[src/rtl/inst_fetch_unit.sv]
`default_nettype none
// ============================================================================
//  Module      : inst_fetch_unit
//  Description : Instruction fetch stage. Holds the fetch PC, requests one
//                32-bit word at a time from the memory controller,
//                pre-decodes JAL/branch targets and buffers fetched words in
//                a circular instruction queue drained by the decoder.
//  Revision    : 1.0 - initial release
// ============================================================================
module inst_fetch_unit #(
    parameter int IQ_DEPTH = 8
) (
    input  logic        clk_in,
    input  logic        rst_n_in,
    input  logic        rdy_in,
    input  logic        rob_clear_up,
    input  logic [31:0] rob_new_pc,
    output logic        should_fetch,
    output logic [31:0] pc,
    input  logic        fetch_ready,
    input  logic [31:0] inst,
    input  logic [31:0] inst_addr,
    output logic        iq_valid,
    output logic [31:0] iq_inst,
    output logic [31:0] iq_pc,
    output logic        iq_pred_taken,
    output logic [31:0] iq_pred_pc,
    input  logic        decoder_ready
);

    localparam int                 c_PTR_W = (IQ_DEPTH > 1) ? $clog2(IQ_DEPTH) : 1;
    localparam int                 c_CNT_W = c_PTR_W + 1;
    localparam logic [c_CNT_W-1:0] c_DEPTH = c_CNT_W'(IQ_DEPTH);
    localparam logic [c_CNT_W-1:0] c_CNT_ONE = c_CNT_W'(1);
    localparam logic [c_PTR_W-1:0] c_PTR_ONE = c_PTR_W'(1);

    localparam logic [0:0] c_IDLE  = 1'b0;
    localparam logic [0:0] c_FETCH = 1'b1;

    localparam logic [6:0] c_OP_JAL    = 7'b1101111;
    localparam logic [6:0] c_OP_BRANCH = 7'b1100011;

    logic [0:0]         r_state;
    logic [0:0]         w_state_next;
    logic [31:0]        r_pc_reg;
    logic [c_PTR_W-1:0] r_head;
    logic [c_PTR_W-1:0] r_tail;
    logic [c_CNT_W-1:0] r_count;
    logic [c_CNT_W-1:0] w_count_next;

    // Queue storage; no reset needed because entries are only read when valid.
    logic [31:0] r_iq_inst  [IQ_DEPTH];
    logic [31:0] r_iq_pc    [IQ_DEPTH];
    logic        r_iq_taken [IQ_DEPTH];
    logic [31:0] r_iq_pred  [IQ_DEPTH];

    logic [6:0]  w_opcode;
    logic [31:0] w_jal_imm;
    logic [31:0] w_br_imm;
    logic        w_taken;
    logic [31:0] w_next_pc;
    logic        w_accept;
    logic        w_pop;

    assign w_opcode  = inst[6:0];
    assign w_jal_imm = {{11{inst[31]}}, inst[31], inst[19:12], inst[20], inst[30:21], 1'b0};
    assign w_br_imm  = {{19{inst[31]}}, inst[31], inst[7], inst[30:25], inst[11:8], 1'b0};

    // A response is only taken while requesting and only if it answers the current PC;
    // anything else is a stale reply to a request abandoned by a flush.
    assign w_accept = (r_state == c_FETCH) && fetch_ready && (inst_addr == r_pc_reg);
    assign w_pop    = iq_valid && decoder_ready;

    // Pre-decode: JAL always taken, branches predicted taken when backward (sign bit set).
    always_comb begin
        w_taken   = 1'b0;
        w_next_pc = r_pc_reg + 32'd4;
        if (w_opcode == c_OP_JAL) begin
            w_taken   = 1'b1;
            w_next_pc = r_pc_reg + w_jal_imm;
        end else if (w_opcode == c_OP_BRANCH) begin
            w_taken = inst[31];
            if (inst[31]) begin
                w_next_pc = r_pc_reg + w_br_imm;
            end
        end
    end

    // Occupancy after this cycle's push/pop, ignoring flush.
    always_comb begin
        w_count_next = r_count;
        case ({w_accept, w_pop})
            2'b10:   w_count_next = r_count + c_CNT_ONE;
            2'b01:   w_count_next = r_count - c_CNT_ONE;
            default: w_count_next = r_count;
        endcase
    end

    // Next-state logic: only request while the queue has room for the reply.
    always_comb begin
        w_state_next = r_state;
        case (r_state)
            c_IDLE: begin
                if (r_count < c_DEPTH) begin
                    w_state_next = c_FETCH;
                end
            end
            c_FETCH: begin
                if (w_accept) begin
                    w_state_next = (w_count_next < c_DEPTH) ? c_FETCH : c_IDLE;
                end
            end
            default: w_state_next = c_IDLE;
        endcase
    end

    // Control state: flush has priority over normal operation; rdy_in low freezes everything.
    always_ff @(posedge clk_in or negedge rst_n_in) begin
        if (!rst_n_in) begin
            r_state  <= c_IDLE;
            r_pc_reg <= '0;
            r_head   <= '0;
            r_tail   <= '0;
            r_count  <= '0;
        end else if (rdy_in) begin
            if (rob_clear_up) begin
                r_state  <= c_IDLE;
                r_pc_reg <= rob_new_pc;
                r_head   <= '0;
                r_tail   <= '0;
                r_count  <= '0;
            end else begin
                r_state <= w_state_next;
                r_count <= w_count_next;
                if (w_accept) begin
                    r_pc_reg <= w_next_pc;
                    r_tail   <= r_tail + c_PTR_ONE;
                end
                if (w_pop) begin
                    r_head <= r_head + c_PTR_ONE;
                end
            end
        end
    end

    // Write the accepted word and its prediction into the tail slot.
    always_ff @(posedge clk_in) begin
        if (rdy_in && !rob_clear_up && w_accept) begin
            r_iq_inst[r_tail]  <= inst;
            r_iq_pc[r_tail]    <= r_pc_reg;
            r_iq_taken[r_tail] <= w_taken;
            r_iq_pred[r_tail]  <= w_next_pc;
        end
    end

    assign should_fetch  = (r_state == c_FETCH);
    assign pc            = r_pc_reg;
    assign iq_valid      = (r_count != '0);
    // Head fields read as zero when empty so outputs are clean after reset/flush.
    assign iq_inst       = iq_valid ? r_iq_inst[r_head]  : 32'd0;
    assign iq_pc         = iq_valid ? r_iq_pc[r_head]    : 32'd0;
    assign iq_pred_taken = iq_valid ? r_iq_taken[r_head] : 1'b0;
    assign iq_pred_pc    = iq_valid ? r_iq_pred[r_head]  : 32'd0;

endmodule
`default_nettype wire

[config.mk]
export PLATFORM = ihp-sg13g2
export DESIGN_NAME = inst_fetch_unit
export DESIGN_NICKNAME = d
export VERILOG_FILES = /design/src/rtl/inst_fetch_unit.sv
export SDC_FILE = /design/constraint.sdc
export NUM_CORES = 1
export LEC_CHECK = 0
export ABC_AREA = 1
export BUFFER_PORTS_ARGS = -buffer_cell sg13g2_buf_4
export CAP_MARGIN = 20
export CORE_MARGIN = 20
export CORE_UTILIZATION = 55
export CTS_CLUSTER_SIZE = 6
export DETAILED_ROUTE_END_ITERATION = 10
export HOLD_SLACK_MARGIN = 0.15
export PLACE_DENSITY_LB_ADDON = 0.12
export SLEW_MARGIN = 0
export SYNTH_ARGS = -nofsm -noshare
export SYNTH_HDL_FRONTEND = slang
export SYNTH_SLANG_ARGS = --single-unit
[constraint.sdc]
create_clock -name clk_in -period 3 [get_ports clk_in]
set_input_delay 0.45 -clock clk_in [delete_from_list [all_inputs] [get_ports clk_in]]
set_output_delay 0.45 -clock clk_in [all_outputs]
set_load 0.05 [all_outputs]
==> flow_summary.toml <==
[status]
outcome = "finished, violations left"
violations = "max-fanout violations, negative setup slack"

[cells_and_area]
final_util_pct = 70.0
final_nets = 6694
fillCellCount = 6542
fin_cells = 6600
drive_gt1_share_pct = 9.52
antenna_cells = 0
syn_to_final_growth_pct = 26.0

[die]
design.portCount = 233
dieArea_um2 = 171000
rows = 98
die_h_um = 414
start_util_pct = 55.6
well_tap_count = 0
die_x_um = 414
coreArea_um2 = 138000

[critical_path]
worstSetupEndpointType = "flip-flop"
cpMostUsedCell = "buf_1"
worstSetupEndpoint = "r_iq_pred[6][15]"
rr_worst_depth = 31
cpMaxStageDelayCell = "a22oi_1"
critPathMaxFanout = 8
crit_path_start_kind = "flip-flop"
r2r_end = "r_iq_pred[6][15]"
cpPeakStageDelay_ns = 0.21
crit_arrival_ns = 3.28
path_class = "flip-flop to flip-flop"
worstPathRequired_ns = 3.27
startpoint = "pc[4]"
r2r_slack_ns = -0.01
r2r_start = "pc[4]"

[clock_tree]
cts_tree = "done"
path_clk_slew_ns = 0.02
clk_latency_ns = 0.41
clock-sinks = 811
ctsRootBufferMaster = "buf_16"
numCtsBuffers = 185
htreeDepth = 5
cts_buffer_depth = 4

[sta]
slew_headroom_pct = 84.3
worst_slack_ns = -0.0144
min_period_over_period_pct = 100
timing.fmax_mhz = 332
fin_tns_setup_ns = -0.0598
setup_viol_count_final = 8
drv_fanout = 1
worstMarginPinSlew_ns = 0.394
drv_slew = 0
hold_viol_final = 0
finClkSkew_ns = 0.0226
final.min_clock_period_ns = 3.01
rsz0062_at_grt = "yes"

[synthesis]
synth_cell_type_count = 33
syn-instance-count = 5125
ys.warnings.count = 1
ys_seq_elements = 811
synth_seq_area_share_pct = 51.7
syn_area_um2 = 76900
synth.avg_cell_area_um2 = 15.0

[power]
power_density_nw_per_um2 = 333
p_leak_nw = 3220
ir_drop_mv = 19.4

[global_routing]
grt_pass1_vias = 38100
grt_overflow = 0
grt_usage_pct = 13.8
grt_pass1_wl_um = 279000
antenna_found_initial = 0
grt_max_degree = 17

[route]
ant_nets = 0
first_pass_iters = 5
detail_route.wl_per_cell_um = 28.7
drc_errors = 0
post_drt_via_cell_ratio = 5.97
first_iter_violations = 2460
wirelength_um = 189000
vias = 39400

[placement]
dp_slack_ns = -0.132
place_congestion = 0.544
io_buffers = 232
hpwlAfterDp_um = 143000
numPlacedInstances = 6351

[run]
cap_violations = 0

[worst_hold_path]
hp-class = "input pin to async pin"
-- power by group --
| part | internal, mW | total, mW | switching, mW |
|---|---|---|---|
| sequential | 14.7 | 14.8 | 0.0955 |
| clock | 9.34 | 13.3 | 3.93 |
| combinational | 1.13 | 4.13 | 3.00 |
-- area by class of cell --
| type | instances | area, µm² | area share, % |
|---|---|---|---|
| clock inverters | 2 | 16.3 | 0.0169 |
| inverters | 413 | 2290 | 2.36 |
| clock buffers | 193 | 8750 | 9.04 |
| tie cells | 768 | 5570 | 5.75 |
| multi-input cells | 3448 | 31200 | 32.2 |
| flip-flops and latches | 811 | 39700 | 41.0 |
| repair buffers | 965 | 9340 | 9.64 |
-- metal layers --
metal | wire length (µm) | GRT usage [%]
Metal5 | 391 | 0.0494
Metal3 | 84500 | 22.8
Metal2 | 94800 | 33.2
Metal4 | 9420 | 0.356
-- cell usage after synthesis --
| cell type | number | area share, % |
|---|---|---|
| a221oi_1 | 3 | 0.057 |
| mux2_1 | 86 | 2.0 |
| buf_2 | 13 | 0.15 |
| a21o_1 | 109 | 1.8 |
| buf_4 | 24 | 0.45 |
| dfrbpq_1 | 811 | 52 |
| inv_2 | 8 | 0.076 |
| nor3_1 | 16 | 0.19 |
| nor2_1 | 276 | 2.6 |
| nand2_2 | 19 | 0.27 |
| nand2b_2 | 1 | 0.019 |
| nand2_1 | 866 | 8.2 |
| xnor2_1 | 43 | 0.81 |
| buf_8 | 11 | 0.34 |
| nor3_2 | 2 | 0.042 |
| o21ai_1 | 911 | 11 |
| inv_1 | 402 | 2.8 |
| and2_1 | 16 | 0.19 |
| a21oi_1 | 530 | 6.3 |
| buf_1 | 401 | 3.8 |
| xor2_1 | 19 | 0.36 |
| a22oi_1 | 68 | 0.96 |
| a21oi_2 | 18 | 0.34 |
| nand3_1 | 169 | 2.0 |
| nor2_2 | 15 | 0.21 |
| nand4_1 | 10 | 0.14 |
| nor2b_1 | 16 | 0.19 |
| inv_4 | 3 | 0.042 |
| tiehi | 1 | 0.0094 |
| nand3b_1 | 5 | 0.083 |
| buf_16 | 3 | 0.18 |
| nor4_1 | 18 | 0.25 |
| nand2b_1 | 232 | 2.7 |
-- worst max-delay path, delay by kind of cell, from the launching register on --
| family | cells | cell delay [ns] |
|---|---|---|
| compound gates | 2 | 0.28 |
| buf+inv | 16 | 1.30 |
| simple gates | 11 | 0.93 |
| flops | 1 | 0.18 |
| xor+xnor | 1 | 0.09 |
| mux | 1 | 0.12 |
-- what timing repair did --
action,in CTS,in global routing
setup buffers,3,53
pin swaps,2,14
gates resized for setup,0,28
hold buffers,0,0
setup endpoints to repair,6,103
-- stage by stage --
step / instance area (µm²) / hold slack, ns / power [mW]
floorplan: 82500 / 0.266 / 17.3
global placement: 87600 / 0.275 / 18.9
detailed placement: 87600 / 0.279 / 18.9
CTS: 96400 / 0.183 / 32.1
global route: 96900 / 0.166 / 33.0
finish: 96900 / 0.234 / 32.2
-- cells by family after synthesis --
kind of cell / synth area share, %
flip-flops: 51.7
buffers and inverters: 7.87
AND/OR/NAND/NOR: 17.1
XOR/XNOR: 1.17
other: 0.00944
AO/OA/AOI/OAI: 20.2
multiplexers: 2.03
-- how the worst min path moves through the flow --
stage and to:
5_1_grt pc[27], 3_5_place_dp r_iq_pc[6][1], 2_1_floorplan r_iq_inst[0][24], 4_1_cts pc[27], 6_report pc[27], 3_3_place_gp r_iq_pc[2][5]
-- flip-flops by register name, indices dropped and copies added (netlist names) --
register,cells
r_iq_inst,256
r_iq_pc,256
pc,32
r_iq_taken,8
r_tail,3
r_head,3
should_fetch,1
r_iq_pred,248
r_count,4
-- placed cells by master (no fill, tap or decap), drive strengths merged --
cell type     n
nand3       169
mux2         86
a21oi       548
a21o        109
nor2        291
nand2       885
and2         16
buf        1158
tiehi       768
nand4        10
nor3         18
dfrbpq      811
o21ai       911
nor2b        16
a22oi        68
nand3b        5
inv         415
nor4         18
a221oi        3
xnor2        43
xor2         19
nand2b      233
(Power assumes the default switching activity.)
